$ cat src/rtl/stopwatch_pkg.sv
`default_nettype none
// ============================================================================
// Module      : stopwatch_pkg
// Description : Shared register offsets, bit indices and BCD digit limits.
// Revision    : 1.0 - initial release
// ============================================================================
package stopwatch_pkg;

    localparam logic [1:0] REG_CTRL   = 2'd0;
    localparam logic [1:0] REG_TIME   = 2'd1;
    localparam logic [1:0] REG_STATUS = 2'd2;
    localparam logic [1:0] REG_DIV    = 2'd3;

    localparam int CTRL_RUN    = 0;
    localparam int CTRL_CLEAR  = 1;
    localparam int CTRL_IRQ_EN = 2;

    localparam int STAT_RUNNING = 0;
    localparam int STAT_TICK    = 1;
    localparam int STAT_WRAP    = 2;

    localparam logic [3:0] SEC1_MAX = 4'd9;
    localparam logic [3:0] SEC2_MAX = 4'd5;
    localparam logic [3:0] MIN1_MAX = 4'd9;
    localparam logic [3:0] MIN2_MAX = 4'd5;

    function automatic logic [3:0] sat_digit(input logic [3:0] value, input logic [3:0] max);
        return (value > max) ? max : value;
    endfunction

endpackage
`default_nettype wire

$ cat src/rtl/bcd_mmss_counter.sv
`default_nettype none
// ============================================================================
// Module      : bcd_mmss_counter
// Description : Four-digit BCD mm:ss counter with clear, saturating load, inc.
// Revision    : 1.0 - initial release
// ============================================================================
module bcd_mmss_counter
    import stopwatch_pkg::*;
(
    input  logic        clk,
    input  logic        rst,
    input  logic        inc,
    input  logic        clr,
    input  logic        load,
    input  logic [15:0] load_val,
    output logic [3:0]  sec1,
    output logic [3:0]  sec2,
    output logic [3:0]  min1,
    output logic [3:0]  min2,
    output logic        wrap
);

    logic at_max;

    assign at_max = (sec1 == SEC1_MAX) && (sec2 == SEC2_MAX) &&
                    (min1 == MIN1_MAX) && (min2 == MIN2_MAX);
    assign wrap   = inc & ~clr & ~load & at_max;

    // Digits are always legal because loads saturate, so "== MAX" marks carry.
    always_ff @(posedge clk) begin
        if (!rst) begin
            sec1 <= 4'd0;
            sec2 <= 4'd0;
            min1 <= 4'd0;
            min2 <= 4'd0;
        end else if (clr) begin
            sec1 <= 4'd0;
            sec2 <= 4'd0;
            min1 <= 4'd0;
            min2 <= 4'd0;
        end else if (load) begin
            sec1 <= sat_digit(load_val[3:0],   SEC1_MAX);
            sec2 <= sat_digit(load_val[7:4],   SEC2_MAX);
            min1 <= sat_digit(load_val[11:8],  MIN1_MAX);
            min2 <= sat_digit(load_val[15:12], MIN2_MAX);
        end else if (inc) begin
            if (sec1 != SEC1_MAX) begin
                sec1 <= sec1 + 4'd1;
            end else begin
                sec1 <= 4'd0;
                if (sec2 != SEC2_MAX) begin
                    sec2 <= sec2 + 4'd1;
                end else begin
                    sec2 <= 4'd0;
                    if (min1 != MIN1_MAX) begin
                        min1 <= min1 + 4'd1;
                    end else begin
                        min1 <= 4'd0;
                        min2 <= (min2 != MIN2_MAX) ? min2 + 4'd1 : 4'd0;
                    end
                end
            end
        end
    end

endmodule
`default_nettype wire

$ cat src/rtl/wb_slave_stopwatch_regs.sv
`default_nettype none
// ============================================================================
// Module      : wb_slave_stopwatch_regs
// Description : Wishbone classic slave with stopwatch timebase and BCD time.
// Revision    : 1.0 - initial release
// ============================================================================
module wb_slave_stopwatch_regs
    import stopwatch_pkg::*;
#(
    parameter int unsigned TICK_DIV = 50_000_000,
    parameter int          DIV_W    = 32
) (
    input  logic        clk,
    input  logic        rst,
    input  logic [31:0] wb_adr_i,
    input  logic [31:0] wb_dat_i,
    input  logic [3:0]  wb_sel_i,
    input  logic        wb_cyc_i,
    input  logic        wb_stb_i,
    input  logic        wb_we_i,
    output logic [31:0] wb_dat_o,
    output logic        wb_ack_o,
    output logic [3:0]  sec1,
    output logic [3:0]  sec2,
    output logic [3:0]  min1,
    output logic [3:0]  min2,
    output logic        tick,
    output logic        irq
);

    logic             run, irq_en, tick_f, wrap_f;
    logic [DIV_W-1:0] div, presc, div_eff, div_wr;
    logic             req, wr;
    logic [1:0]       reg_sel;
    logic             wr_ctrl, wr_time, wr_status, wr_div, clear;
    logic [15:0]      time_now, time_wdata;
    logic             tick_now, wrap;
    logic [31:0]      rd_data;
    logic             unused_adr;

    assign unused_adr = ^{wb_adr_i[31:4], wb_adr_i[1:0]};

    // A request is accepted only when ack is low, giving the every-other-cycle ack.
    assign req       = wb_cyc_i & wb_stb_i & ~wb_ack_o;
    assign reg_sel   = wb_adr_i[3:2];
    assign wr        = req & wb_we_i;
    assign wr_ctrl   = wr && (reg_sel == REG_CTRL);
    assign wr_time   = wr && (reg_sel == REG_TIME);
    assign wr_status = wr && (reg_sel == REG_STATUS);
    assign wr_div    = wr && (reg_sel == REG_DIV);
    assign clear     = wr_ctrl & wb_sel_i[0] & wb_dat_i[CTRL_CLEAR];

    assign time_now   = {min2, min1, sec2, sec1};
    assign time_wdata = {wb_sel_i[1] ? wb_dat_i[15:8] : time_now[15:8],
                         wb_sel_i[0] ? wb_dat_i[7:0]  : time_now[7:0]};

    assign div_eff  = (div == '0) ? DIV_W'(1) : div;
    assign tick_now = run && (presc == div_eff) && !clear;
    assign irq      = (tick_f | wrap_f) & irq_en;

    always_comb begin
        div_wr = div;
        for (int i = 0; i < DIV_W; i++) begin
            if (wb_sel_i[i/8]) div_wr[i] = wb_dat_i[i];
        end
    end

    always_comb begin
        rd_data = '0;
        case (reg_sel)
            REG_CTRL: begin
                rd_data[CTRL_RUN]    = run;
                rd_data[CTRL_IRQ_EN] = irq_en;
            end
            REG_TIME:   rd_data[15:0] = time_now;
            REG_STATUS: begin
                rd_data[STAT_RUNNING] = run;
                rd_data[STAT_TICK]    = tick_f;
                rd_data[STAT_WRAP]    = wrap_f;
            end
            default:    rd_data[DIV_W-1:0] = div;
        endcase
    end

    always_ff @(posedge clk) begin
        if (!rst) begin
            wb_ack_o <= 1'b0;
            wb_dat_o <= '0;
            run      <= 1'b0;
            irq_en   <= 1'b0;
            tick_f   <= 1'b0;
            wrap_f   <= 1'b0;
            div      <= DIV_W'(TICK_DIV - 1);
            presc    <= '0;
            tick     <= 1'b0;
        end else begin
            wb_ack_o <= req;
            wb_dat_o <= (req && !wb_we_i) ? rd_data : '0;
            tick     <= tick_now;

            if (wr_ctrl && wb_sel_i[0]) begin
                run    <= wb_dat_i[CTRL_RUN];
                irq_en <= wb_dat_i[CTRL_IRQ_EN];
            end
            if (wr_div) div <= div_wr;

            // Overshoot after a smaller DIV write just wraps to 0 without a tick.
            if (clear) begin
                presc <= '0;
            end else if (run) begin
                presc <= (presc >= div_eff) ? '0 : presc + DIV_W'(1);
            end

            if (wr_status && wb_sel_i[0]) begin
                if (wb_dat_i[STAT_TICK]) tick_f <= 1'b0;
                if (wb_dat_i[STAT_WRAP]) wrap_f <= 1'b0;
            end
            if (tick_now) tick_f <= 1'b1;
            if (wrap)     wrap_f <= 1'b1;
        end
    end

    bcd_mmss_counter u_counter (
        .clk      (clk),
        .rst      (rst),
        .inc      (tick_now),
        .clr      (clear),
        .load     (wr_time),
        .load_val (time_wdata),
        .sec1     (sec1),
        .sec2     (sec2),
        .min1     (min1),
        .min2     (min2),
        .wrap     (wrap)
    );

endmodule
`default_nettype wire

$ cat config.mk
export PLATFORM = ihp-sg13g2
export DESIGN_NAME = wb_slave_stopwatch_regs
export DESIGN_NICKNAME = d
export VERILOG_FILES = /design/src/rtl/stopwatch_pkg.sv /design/src/rtl/bcd_mmss_counter.sv /design/src/rtl/wb_slave_stopwatch_regs.sv
export SDC_FILE = /design/constraint.sdc
export NUM_CORES = 1
export LEC_CHECK = 0
export BUFFER_PORTS_ARGS = -buffer_cell sg13g2_buf_4
export CORE_MARGIN = 35
export CORE_UTILIZATION = 55
export DETAILED_ROUTE_END_ITERATION = 10
export GPL_TIMING_DRIVEN = 0
export HOLD_SLACK_MARGIN = 0.02
export PLACE_DENSITY = 0.8
export SLEW_MARGIN = 25
export SYNTH_ARGS = -nofsm -noshare
export SYNTH_HDL_FRONTEND = slang
export SYNTH_HIERARCHICAL = 1
export SYNTH_SLANG_ARGS = --single-unit
$ cat constraint.sdc
create_clock -name clk -period 3.4 [get_ports clk]
set_clock_uncertainty 0.15 [all_clocks]
set_input_delay 0.34 -clock clk [delete_from_list [all_inputs] [get_ports clk]]
set_output_delay 0.34 -clock clk [all_outputs]
set_load 0.03 [all_outputs]
Yosys cells after proc, flatten, opt, wreduce, memory -nomap -nowiden
Index checks and enable logic that the tools add are counted.
- word-level logic and storage cells: 127
- register bits: 118
- bits of input ports: 73
- output and inout port bits: 51
- reductions and logical operators: 34
- bitwise gates (word level): 15
- mux-type cells: 36
- equal/unequal tests: 15
- $add $sub $neg: 5
- magnitude comparators: 5
- operator list (cell ; number):
    two-way mux 4 bit ; 22
    two-way mux 32 bit ; 2
    adder 32 x 1 -> 32 bit, second input constant ; 1
    == test 32 bit ; 1
    >= comparator 32 bit ; 1
    zero test 32 bit ; 1
    case mux 13 bit (2 select lines) ; 1
    adder 4 x 1 -> 4 bit, second input constant ; 4
    two-way mux 8 bit ; 2
    AND reduction 2 bit ; 8
    logical AND 1 bit ; 12
    nonzero test 2 bit ; 5
    AND 1 bit ; 9
    == test 4 x 3 -> 1 bit, second input constant ; 2
    == test 4 bit, second input constant ; 2
    greater-than comparator 4 x 3 -> 1 bit, second input constant ; 2
    greater-than comparator 4 bit, second input constant ; 2
    inequality test 4 x 3 -> 1 bit, second input constant ; 2
    inequality test 4 bit, second input constant ; 2
    two-way mux 1 bit ; 6
    inequality test 2 x 1 -> 1 bit, second input constant ; 3
    case mux 1 bit (3 select lines) ; 2
    inverter 1 bit ; 5
    OR reduction 5 bit ; 1
    9 further kinds ; 12

Logic depth before layout (Yosys ltp)
Gate-level depths: netlist of the first run.
- word-level depth: 13
- gate-level depth with buffers: 14

Cells and area by module
Netlist of the first run, hierarchy kept.
- by module, submodules not included (module ; area an instance (um^2) ; cells each ; times used):
    wb_slave_stopwatch_regs ; 10111.0 ; 627 ; 1
    bcd_mmss_counter ; 1955.8 ; 135 ; 1

Worst setup path before layout of the first run
No wires, ideal clock.
- path type: reg-to-reg
- start: register presc[25]
- end: register u_counter.min2[1]
- data required time: 3.131 ns
- setup slack: 1.195 ns
- library setup time: 0.119 ns
- clock period less this slack: 2.205 ns
- cell stages (with the launch flop): 14
- data arrival time: 1.936 ns
- path buffers: 1
- cells stage by stage: dfrbpq_1 -> buf_1 -> xnor2_1 -> and2_1 -> nand4_1 -> nor4_1 -> nand4_1 -> or3_1 -> inv_1 -> nand2_2 -> nor3_2 -> nand4_1 -> mux2_1 -> a21o_1
- word-level cells in the longest chain between the ends: 5
- ends and longest elaborated chain (item ; line ; RTL):
    start: declaration ; wb_slave_stopwatch_regs.sv:32 ; logic [DIV_W-1:0] div, presc, div_eff, div_wr;
    start signal: assignment ; wb_slave_stopwatch_regs.sv:111 ; presc <= (presc >= div_eff) ? '0 : presc + DIV_W'(1);
    == test 32 bit ; wb_slave_stopwatch_regs.sv:58 ; assign tick_now = run && (presc == div_eff) && !clear;
    logical AND 1 bit (2 in a row) ; wb_slave_stopwatch_regs.sv:58 ;
    via tick_now ; wb_slave_stopwatch_regs.sv:37 ; logic tick_now, wrap;
    nonzero test 2 bit (no line) ; n/a ;
    AND reduction 4 bit (no line) ; n/a ;
    end signal: assignment ; bcd_mmss_counter.sv:45 ; min2 <= sat_digit(load_val[15:12], MIN2_MAX);
    end signal: assignment ; bcd_mmss_counter.sv:59 ; min2 <= (min2 != MIN2_MAX) ? min2 + 4'd1 : 4'd0;
    end: declaration ; bcd_mmss_counter.sv:19 ; output logic [3:0] min2,
The timed path passes the listed nets, and every way through them passes these cells.
A chain may end at the register's enable or synchronous reset.

Worst setup path in the final report of the first run
- start: register div[7]
- end: register u_counter.min2[3]
- word-level cells in the longest chain between the ends: 7
- ends and longest elaborated chain (item ; line ; RTL):
    start: declaration ; wb_slave_stopwatch_regs.sv:32 ;
    start signal: assignment ; wb_slave_stopwatch_regs.sv:93 ; div <= DIV_W'(TICK_DIV - 1);
    start signal: assignment ; wb_slave_stopwatch_regs.sv:105 ; if (wr_div) div <= div_wr;
    zero test 32 bit ; wb_slave_stopwatch_regs.sv:57 ; assign div_eff = (div == '0) ? DIV_W'(1) : div;
    two-way mux 32 bit * ; wb_slave_stopwatch_regs.sv:57 ;
    == test 32 bit * ; wb_slave_stopwatch_regs.sv:58 ;
    logical AND 1 bit * (2 in a row) ; wb_slave_stopwatch_regs.sv:58 ;
    via tick_now ; wb_slave_stopwatch_regs.sv:37 ;
    nonzero test 2 bit (no line) * ; n/a ;
    AND reduction 4 bit (no line) * ; n/a ;
Mark *: on every way through the listed nets, which the timed path passes. The rest lies on a longest branch.

==> results of run 1 <==
layer usage:
layer,global-route usage,part of all wire,vias to the layer above
Metal4,0.00125,0.042,2
Metal3,0.128,0.43,227
Metal2,0.199,0.53,2887
Metal5,0,0.00035,-
Metal1,-,-,3230
worst register-to-register path, stage delays in order (launching register included):
cell,delay [ps]
dfrbpq_1,160
buf_2,130
nor4_1,230
nand4_1,200
nor3_1,190
nor2_1,70
xnor2_1,100
or3_1,220
inv_1,120
nand2_2,90
nor3_2,130
buf_1,200
nand4_1,290
or3_1,220
a21oi_1,90
per-stage QoR:
| step | hold slack, ps | util |
|---|---|---|
| after floorplan | 131 | - |
| after global placement | 161 | 0.670 |
| after detailed placement | 165 | 0.681 |
| after CTS | 22.0 | 0.776 |
| after global routing | 24.2 | 0.776 |
| final | 35.6 | 0.776 |
kinds of logic after synthesis:
family | after synthesis | share of synthesized area
and+or+nand+nor | 383 | 0.285
DFF | 118 | 0.479
buffers and inverters | 94 | 0.0600
AOI/OAI and AO/OA | 93 | 0.0805
xor gates and xnor gates | 52 | 0.0626
muxes | 20 | 0.0317
other | 2 | 0.00120
flip-flops by register name (all words and copies together), names as in the netlist:
| signal | count |
|---|---|
| u_counter/sec2 | 4 |
| u_counter/min1 | 4 |
| presc | 32 |
| u_counter/min2 | 4 |
| u_counter/sec1 | 4 |
| div | 32 |
| run | 1 |
| wb_ack_o | 1 |
| tick | 1 |
| wrap_f | 1 |
| wb_dat_o | 32 |
| tick_f | 1 |
| irq_en | 1 |
cell usage in the layout, fill, tap and decap left out, types with 2 or more instances in the layout:
cell / n
xnor2_1: 36
nand3b_1: 4
nor2b_1: 21
dfrbpq_1: 118
or2_1: 8
buf_4: 96
a221oi_1: 13
and2_1: 24
xor2_1: 16
buf_8: 36
nor4_1: 17
nor2_1: 31
o21ai_1: 20
or3_1: 4
dlygate4sd3_1: 28
a21oi_1: 35
and3_1: 4
buf_16: 16
nor3_2: 3
a21o_1: 5
a22oi_1: 19
buf_2: 19
nand4_1: 24
nor3_1: 56
tiehi: 118
inv_1: 53
nand2b_1: 47
buf_1: 55
mux2_1: 19
nand3_1: 42
nor2_2: 3
and4_1: 2
nand2_1: 89
cell type report:
type	count	area [µm²]
buffer	51	490
clock buffer	49	1500
clock inverter	10	54.4
sequential	118	5780
fill	925	4760
timing repair buffer	150	2000
multi-input combinational	548	5550
inverter	43	234
tie	118	856
power by group through the flow:
stage / Combinational (W) / Clock, W / Sequential, W
floorplan: 0.0000604 / 0 / 0.00188
global placement: 0.000111 / 0 / 0.00188
detailed placement: 0.000117 / 0 / 0.00188
finish: 0.000143 / 0.00196 / 0.00187
CTS: 0.000138 / 0.00197 / 0.00187
global route: 0.000155 / 0.00204 / 0.00187
worst min path at each step:
stage / from / to / slack [ps] / cells after the start
floorplan: div[17] / wb_dat_o[17] / 130 / 1
global placement: wrap_f / wrap_f / 160 / 2
detailed placement: irq_en / irq_en / 160 / 2
CTS: wb_dat_i[1] / div[1] / 20 / 3
global route: wb_dat_i[5] / div[5] / 20 / 3
finish: wb_dat_i[1] / div[1] / 40 / 3
synth_stat cells (2+ instances only):
cell,instances
and4_1,2
nand3b_1,4
nor3_2,3
xnor2_1,36
buf_4,5
dfrbpq_1,118
nand3_1,42
mux2_1,19
or2_1,8
and3_1,4
buf_1,24
nor2b_1,21
a21o_1,5
buf_8,3
xor2_1,16
tiehi,2
nand2_1,89
a221oi_1,13
o21ai_1,20
nor2_1,31
nor3_1,56
inv_1,43
nor2_2,3
a22oi_1,19
buf_2,19
nor4_1,17
or3_1,4
and2_1,24
nand2b_1,47
nand4_1,24
a21oi_1,35
==> impl_results.md, run 1 <==
- Status: finished with violations
- Failing checks: max-fanout violations
- Clock power share: 0.493
- Pins Over Slew Limit: 0
- Rows: 38
- I/O pin count: 124
- Main synth FF type: dfrbpq_1
- HPWL after DPL: 21700 µm
- Worst slew margin: 0.779
- Fmax: 0.368 GHz
- Switching power: 0.000636 W
- Combinational Power Share: 0.036
- Via density per instance: a little under 6
- Power Total: 0.00397 W
- Vias: approximately 6300
- Pleak: ~420 nW
- CTS Buf Count: 49
- CP startpoint: div[7]
- Share of layout cells above drive strength 1: 0.164
- Resize count post-CTS: 0
- WL final: 28900 µm
- Crit-path max cell delay: 290 ps
- Routed wl Metal4: 1210 µm
- Crit path depth: 14
- Syn-to-layout area delta: 36.5%
- Cell chain of the critical path: buf_2, nor4_1, nand4_1, nor3_1, nor2_1, xnor2_1, or3_1, inv_1, nand2_2, nor3_2, buf_1, nand4_1, or3_1, a21oi_1
- Synth area leaders: dfrbpq_1 48%, nand2_1 5.4%, xnor2_1 4.3%
- Synth top area share: 0.479
- CP Launch Type: register
- Pre-antenna DRT Iters: 5
- Arr. time, crit path: 2800 ps
- Initial antenna violation count: 0
- Syn Area/Cell: 15.8 µm²
- Num Clock Sinks: between 100 and 150
- Critical Path Fanout Max: 8
- Hold Crit Class: in2reg
- Setup CP Type: reg2reg
- Wl on Metal2: 15200 µm
- Post-route setup slack: 680 ps
- DR WL Metal3: 12500 µm
- Setup-failing EPs final: 0
- Max clock buf depth: 3
- PortBufs: 91
- Critical path's slowest cell: nand4_1
- First-pass GRT wire length: 44200 µm
- Final Hold Viols: 0
- CTS clk-pin slew, worst paths: 30 ps
- Placed inst area: between 10000 and 15000 µm²
- Design area: ~16000 µm²
- CP endpoint kind: register
- Average wire per standard cell: 26.5 µm
- CP Data Required Time: around 3500 ps
- Register-to-register setup slack: roughly 680 ps
- Die Span Y: 218 µm
- Fin nets: around 1200
- Post-cts hold buffer count: 28
- Seq/Total Area, Yosys: 0.479
- Worst-margin pin slew: 555 ps
- VDD IR max: roughly 0.0039 V
- Initial DRC count: 362
- Worst slack, placed: between 700 and 800 ps
- TNS Setup: 0 ps
- RSZ-0062 raised after global routing: no
- Max_cap viols: 0
- Core area: 21200 µm²
- Initial Util: 0.568
- Reg2reg end: u_counter/min2[3]
- Post-synth top area cell: dfrbpq_1
- TritonCTS clock tree: done
- Post-Syn Area: ~12000 µm²
- R2R Path Start: div[7]
- Die area: 47600 µm²
- YS warnings: 4
- # DRC: 0
- Diodes inserted: 0
- GRT overflow: 0
- Sw frac: 0.160
- Crit path to: u_counter/min2[3]
- Tap Cells: 0
- Skew-Pair Late Insertion Delay: 370 ps
- Max-fanout violation count: 1
- Buf+Inv Stages, Crit Path: 3
- Antenna Nets Post-Route: 0
- Gr usage total: 0.0801
- CTS root buffer: buf_8
- Worst Reg-to-Reg Cells: 14
- Yosys cell types: 37
- Synthesis-stage register bit count: 118
- Finished Layout Cells: ~1100
- Part of the power in registers: 0.471
- Crit path max-delay family: simple AND/OR/NAND/NOR gates
- Period utilization: 0.800
- Die Width: 218 µm
- Inst Count DP: 1000
- Fin crit period: 2720 ps
- Vias in the first global route: 6266
- Post-CTS Repair Setup Buffers: 0
- Largest net degree at the start of global routing: 17
- GP Congestion: 0.515
- Cell Pwr Density: 241 nW/µm²
- Post-synthesis instance total: 762
- Int Pwr: approximately 0.0033 W
- H-tree depth: 5
Note: power is estimated with default switching activity, not from simulation.
==> inputs of run 2 (changes only) <==
--- a/config.mk
+++ b/config.mk
@@ -7,11 +7,11 @@
 export LEC_CHECK = 0
 export BUFFER_PORTS_ARGS = -buffer_cell sg13g2_buf_4
 export CORE_MARGIN = 35
-export CORE_UTILIZATION = 55
+export CORE_UTILIZATION = 52
 export DETAILED_ROUTE_END_ITERATION = 10
 export GPL_TIMING_DRIVEN = 0
 export HOLD_SLACK_MARGIN = 0.02
-export PLACE_DENSITY = 0.8
+export PLACE_DENSITY = 0.79
 export SLEW_MARGIN = 25
 export SYNTH_ARGS = -nofsm -noshare
 export SYNTH_HDL_FRONTEND = slang
==> constraint.sdc (replaced) <==
create_clock -name clk -period 2.3 [get_ports clk]
set_clock_uncertainty 0.15 [all_clocks]
set_input_delay 0.23 -clock clk [delete_from_list [all_inputs] [get_ports clk]]
set_output_delay 0.23 -clock clk [all_outputs]
set_load 0.03 [all_outputs]
==> impl_results.md, run 2 (synthesis results as in run 1) <==
- Pre-antenna DRT Iters: 6
- Diodes inserted: 0
- CTS Buf Count: 49
- # DRC: 0
- Placed inst area: 14400 µm²
- Vias in the first global route: 6317
- Clock power share: 0.492
- Largest net degree at the start of global routing: 17
- Share of layout cells above drive strength 1: 0.194
- CTS clk-pin slew, worst paths: 20 ps
- First-pass GRT wire length: 43600 µm
- Hold Crit Class: in2reg
- CP endpoint kind: register
- Most frequent cells in the layout: 118 x tiehi, 107 x dfrbpq_1, 99 x buf_4
- I/O pin count: 124
- Routed wl Metal4: 1380 µm
- Wl on Metal2: 14800 µm
- Fin crit period: ~2300 ps
- DR WL Metal3: 13000 µm
- Inst Count DP: 998
- Syn-to-layout area delta: 40.5%
- Design area: between 15000 and 20000 µm²
- Leading cell type in the layout, fill and taps excluded: tiehi
- Post-route setup slack: -23.3 ps
- H-tree depth: 5
- Int Pwr: about 0.0049 W
- Max_cap viols: 0
- Finished Layout Cells: 1111
- Skew-Pair Late Insertion Delay: 370 ps
- Average wire per standard cell: 26.3 µm
- Period utilization: 1.01
- RSZ-0062 raised after global routing: yes
- Sw frac: 0.159
- Part of the power in registers: 0.471
- Arr. time, crit path: approximately 2400 ps
- Power Total: 0.00587 W
- WL final: 29300 µm
- Switching power: 0.000935 W
- HPWL after DPL: 21300 µm
- Critical Path Fanout Max: 5
- Gr usage total: 0.0772
- PortBufs: 91
- Die Width: 222 µm
- CP Data Required Time: 2360 ps
- Initial antenna violation count: 0
- Rows: 39
- Worst-margin pin slew: 416 ps
- Die Span Y: 222 µm
- Pleak: 479 nW
- Vias: 6430
- Failing checks: max-fanout violations, negative setup slack
- Num Clock Sinks: roughly 120
- Setup-failing EPs final: 1
- GRT overflow: 0
- Max clock buf depth: 3
- Pins Over Slew Limit: 0
- Setup CP Type: reg2reg
- Final Hold Viols: 0
- Fmax: about 0.43 GHz
- GP Congestion: roughly 0.52
- Via density per instance: 5.79
- Fin nets: 1176
- Largest regs: div: 32 flops, presc: 32 flops, wb_dat_o: 32 flops
- CP Launch Type: register
- Initial Util: 0.538
- Status: finished with violations
- TNS Setup: -23.3 ps
- Initial DRC count: 336
- Minimum hold slack: 51.5 ps
- Tap Cells: 0
- Worst slew margin: 0.834
- Antenna Nets Post-Route: 0
- TritonCTS clock tree: done
- Die area: between 40000 and 50000 µm²
- CTS root buffer: buf_8
- Max-fanout violation count: 1
- Max Used Layer: Metal5
- VDD IR max: 0.00758 V
- Core area: 22400 µm²
- Cell Pwr Density: about 350 nW/µm²
- Combinational Power Share: 0.038
==> run 2: changes by cell type in the layout (fill, tap and decap cells not counted), moves of 6 or more <==
cell           before  now
dlygate4sd3_1      28   36
nor3_1             56   50
nor3_2              3    9
nor4_2              1   10
dfrbpq_2            0   11
buf_1              55   66
nor4_1             17    8
dfrbpq_1          118  107
==> run 2: critical path: stages, from the launching register on <==
cell      delay [ps]
dfrbpq_2         200
nor4_2           210
nand4_1          220
nor3_2           170
nor2_2            60
xnor2_1           90
or3_1            200
inv_2             50
nand2_2           70
nor3_2           160
buf_2            120
nand4_1          130
xor2_1           150
a221oi_1         190
==> run 2: repair_timing <==
item / CTS / global route
hold buffers: 36 / 0
setup endpoints to repair: 14 / 35
pin swaps: 8 / 19
setup buffers: 10 / 12
resized for setup: 11 / 31
hold endpoints to repair: 47 / 0
==> run 2: power by group through the flow <==
stage                     Clock, W  Sequential [W]  Combinational, W
after floorplan                  0         0.00279         0.0000892
after global placement           0         0.00278          0.000165
after detailed placement         0         0.00278          0.000174
after CTS                  0.00291         0.00276          0.000213
after global routing       0.00302         0.00276          0.000239
final                      0.00289         0.00276          0.000221
==> run 2: final timing paths <==
path,start,to,cells after the start,slack [ps]
worst max-delay path,div[18],u_counter/min1[0],13,-20
worst min-delay path,wb_adr_i[2],wb_dat_o[2],3,50
worst max register to register,div[18],u_counter/min1[0],13,-20
worst min register to register,div[18],wb_dat_o[18],1,160
==> run 2: final cells by class <==
class	instances	area [µm²]
inverter	43	238
tie	118	856
clock inverter	10	54.4
sequential	118	5800
multi-input combinational	548	5710
buffer	47	468
fill	950	5480
timing repair buffer	178	2330
clock buffer	49	1500
==> run 2: stage by stage <==
step / utilization / setup slack (ps)
2_1_floorplan: - / 94.8
3_3_place_gp: 0.634 / -378
3_5_place_dp: 0.644 / -429
4_1_cts: 0.746 / 14.9
5_1_grt: 0.756 / -124
6_report: 0.756 / -23.3
==> run 2: metal layers <==
| layer | GRT usage | vias up |
|---|---|---|
| Metal3 | 0.127 | 262 |
| Metal2 | 0.187 | 2876 |
| Metal1 | - | 3277 |
| Metal4 | 0.00124 | 15 |
| Metal5 | 0 | - |
==> inputs of run 3 (changes only) <==
--- a/config.mk
+++ b/config.mk
@@ -5,13 +5,13 @@
 export SDC_FILE = /design/constraint.sdc
 export NUM_CORES = 1
 export LEC_CHECK = 0
+export ABC_AREA = 1
 export BUFFER_PORTS_ARGS = -buffer_cell sg13g2_buf_4
 export CORE_MARGIN = 35
-export CORE_UTILIZATION = 52
+export CORE_UTILIZATION = 26
 export DETAILED_ROUTE_END_ITERATION = 10
 export GPL_TIMING_DRIVEN = 0
 export HOLD_SLACK_MARGIN = 0.02
-export PLACE_DENSITY = 0.79
 export SLEW_MARGIN = 25
 export SYNTH_ARGS = -nofsm -noshare
 export SYNTH_HDL_FRONTEND = slang
==> impl_results.md, run 3 <==
- Post-Syn Area: roughly 12000 µm²
- Initial DRC count: 290
- Hold Crit Class: in2reg
- GRT overflow: 0
- Yosys cell types: 36
- Status: finished with violations
- Seq/Total Area, Yosys: 0.492
- Synth top area share: 0.492
- Max-fanout violation count: 1
- Critical path's slowest cell: dlygate4sd3_1
- Skew-Pair Late Insertion Delay: 370 ps
- Routed wl Metal4: 1050 µm
- PortBufs: 93
- Post-synthesis instance total: 820
- Cell chain of the critical path: dlygate4sd3_1, buf_4, nand3b_1, nor2_1, nand4_1, buf_1, nor2b_1, nor2_1, nand4_1, nor3_2, nand3_1, nand2_2, buf_8, buf_1, buf_1, nor2b_2, nor2_1
- Final Hold Viols: 0
- Fin nets: roughly 1300
- Max_cap viols: 0
- Fin crit period: 2170 ps
- Critical Path Fanout Max: 5
- Pleak: ~1800 nW
- Fmax: about 0.46 GHz
- Period utilization: 0.944
- Antenna Nets Post-Route: 0
- Arr. time, crit path: 2260 ps
- Syn-to-layout area delta: 43.4%
- Failing checks: max-fanout violations
- Pins Over Slew Limit: 0
- Largest regs: div: 32 flops, presc: 32 flops, wb_dat_o: 32 flops
- CTS Buf Count: 49
- CTS root buffer: buf_8
- CP Data Required Time: 2390 ps
- Core utilization of the finished layout: 0.382
- Synthesis-stage register bit count: 118
- Die area: 79900 µm²
- Leading cell type in the layout, fill and taps excluded: tiehi
- Average wire per standard cell: roughly 25 µm
- Vias: 6443
- CTS clk-pin slew, worst paths: ~20 ps
- Max clock buf depth: 3
- Num Clock Sinks: 118
- Setup CP Type: in2reg
- Diodes inserted: 0
- Core area: between 40000 and 50000 µm²
- Number of fill cells: roughly 2800
- Most frequent cells in the layout: 118 x tiehi, 116 x dfrbpq_1, 113 x nand2_1
- Worst-margin pin slew: 342 ps
- Die Width: roughly 280 µm
- VDD IR max: 0.0112 V
- Cell Pwr Density: 351 nW/µm²
- RSZ-0062 raised after global routing: yes
- Pre-antenna DRT Iters: 4
- Power Total: 0.00591 W
- Largest net degree at the start of global routing: 17
- Tap Cells: 0
- Synth area leaders: dfrbpq_1 49%, nand2_1 7.3%, nor2_1 6.5%
- First-pass GRT wire length: 44900 µm
- Share of layout cells above drive strength 1: 0.174
- CP Launch Type: primary input
- Main synth FF type: dfrbpq_1
- Worst slew margin: 0.863
- Vias in the first global route: 6435
- Rows: 55
- Crit-path max cell delay: 350 ps
- Max Used Layer: Metal4
- Syn Area/Cell: 14.3 µm²
- I/O pin count: roughly 120
- HPWL after DPL: roughly 24000 µm
- GP Congestion: between 0.5 and 0.6
- DR WL Metal3: 12700 µm
- CP endpoint kind: register
- Most instantiated cells after synthesis: 118 x dfrbpq_1, 118 x nand2_1, 112 x inv_1
- Die Span Y: about 280 µm
- Initial Util: 0.267
- # DRC: 0
- YS warnings: 4
- Gr usage total: 0.0492
- Post-synth top area cell: dfrbpq_1
- Via density per instance: around 5.4
- Setup-failing EPs final: 0
- Initial antenna violation count: 0
- H-tree depth: 5
- TritonCTS clock tree: done
- Wl on Metal2: 16600 µm
- WL final: 30400 µm
==> run 3: cell count changes after synthesis, sizes merged, moves of 11 or more <==
cell,change
nor2,+75
buf,-24
o21ai,+49
xnor2,-18
nand2b,-41
nand4,-12
nand2,+36
nor3,-43
inv,+72
a21oi,+31
nor2b,+27
nand3,-19
and2,-22
a221oi,-11
==> run 3: logic make-up (layout without fill, tap and decap cells) <==
family | after synthesis | count (layout) | share of synthesized area
compound gates | 166 | 166 | 0.134
xor+xnor | 25 | 25 | 0.0309
buf+inv | 142 | 398 | 0.0759
flops | 118 | 118 | 0.492
mux | 9 | 9 | 0.0139
other cells | 2 | 118 | 0.00123
simple gates | 358 | 358 | 0.252
==> run 3: routing by layer <==
metal,global-route usage,up-vias
Metal5,0,-
Metal4,0.00185,0
Metal3,0.0757,160
Metal2,0.124,2904
Metal1,-,3379
==> run 3: timing repair <==
| item | 4_1_cts | 5_1_grt |
|---|---|---|
| endpoints found under the hold margin | 41 | 2 |
| endpoints found under the setup margin | 31 | 46 |
| resized for setup | 9 | 35 |
| pin swaps | 6 | 17 |
| setup buffers | 12 | 25 |
| hold buffers | 47 | 1 |
==> run 3: power breakdown <==
group	internal [W]	total [W]	switching [W]
sequential	0.00275	0.00276	0.00000759
combinational	0.000115	0.000237	0.000122
clock	0.00207	0.00291	0.000836
==> run 3: final timing paths <==
check	depth (start not counted)	startpoint	slack, ps	end
setup / recovery	17	wb_stb_i	130	u_counter/sec2[0]
hold / removal	4	wb_adr_i[3]	50	wb_dat_o[2]
setup reg to reg	15	run	140	presc[27]
hold reg to reg	2	div[27]	150	wb_dat_o[27]
==> run 3: worst max-delay path, delay by kind of cell <==
family	cells	cell delay [ps]
and+or+nand+nor	11	1220
buffers and inverters	6	830
==> run 3: layout make-up <==
cell class	count	area (µm²)	share of cell area
plain buffers	26	214	0.0127
tie cells	118	856	0.0508
clock buffers	49	1500	0.0893
multi-input cells	558	5190	0.308
repair buffers	198	2600	0.154
inverters	115	657	0.0390
clock inverters	10	54.4	0.00323
flip-flops and latches	118	5780	0.343
==> run 3: stage by stage <==
| stage | area (µm²) | setup TNS (ps) | setup WS (ps) | std cells | hold slack, ps |
|---|---|---|---|---|---|
| after floorplan | 12600 | 0 | 102 | 936 | 129 |
| after global placement | 13900 | -4030 | -300 | 1029 | 146 |
| after detailed placement | 14100 | -6950 | -444 | 1051 | 154 |
| after CTS | 16600 | 0 | 9.48 | 1169 | 24.0 |
| after global routing | 16900 | -957 | -73.5 | 1192 | 31.1 |
| final | 16900 | 0 | 129 | 1192 | 53.9 |
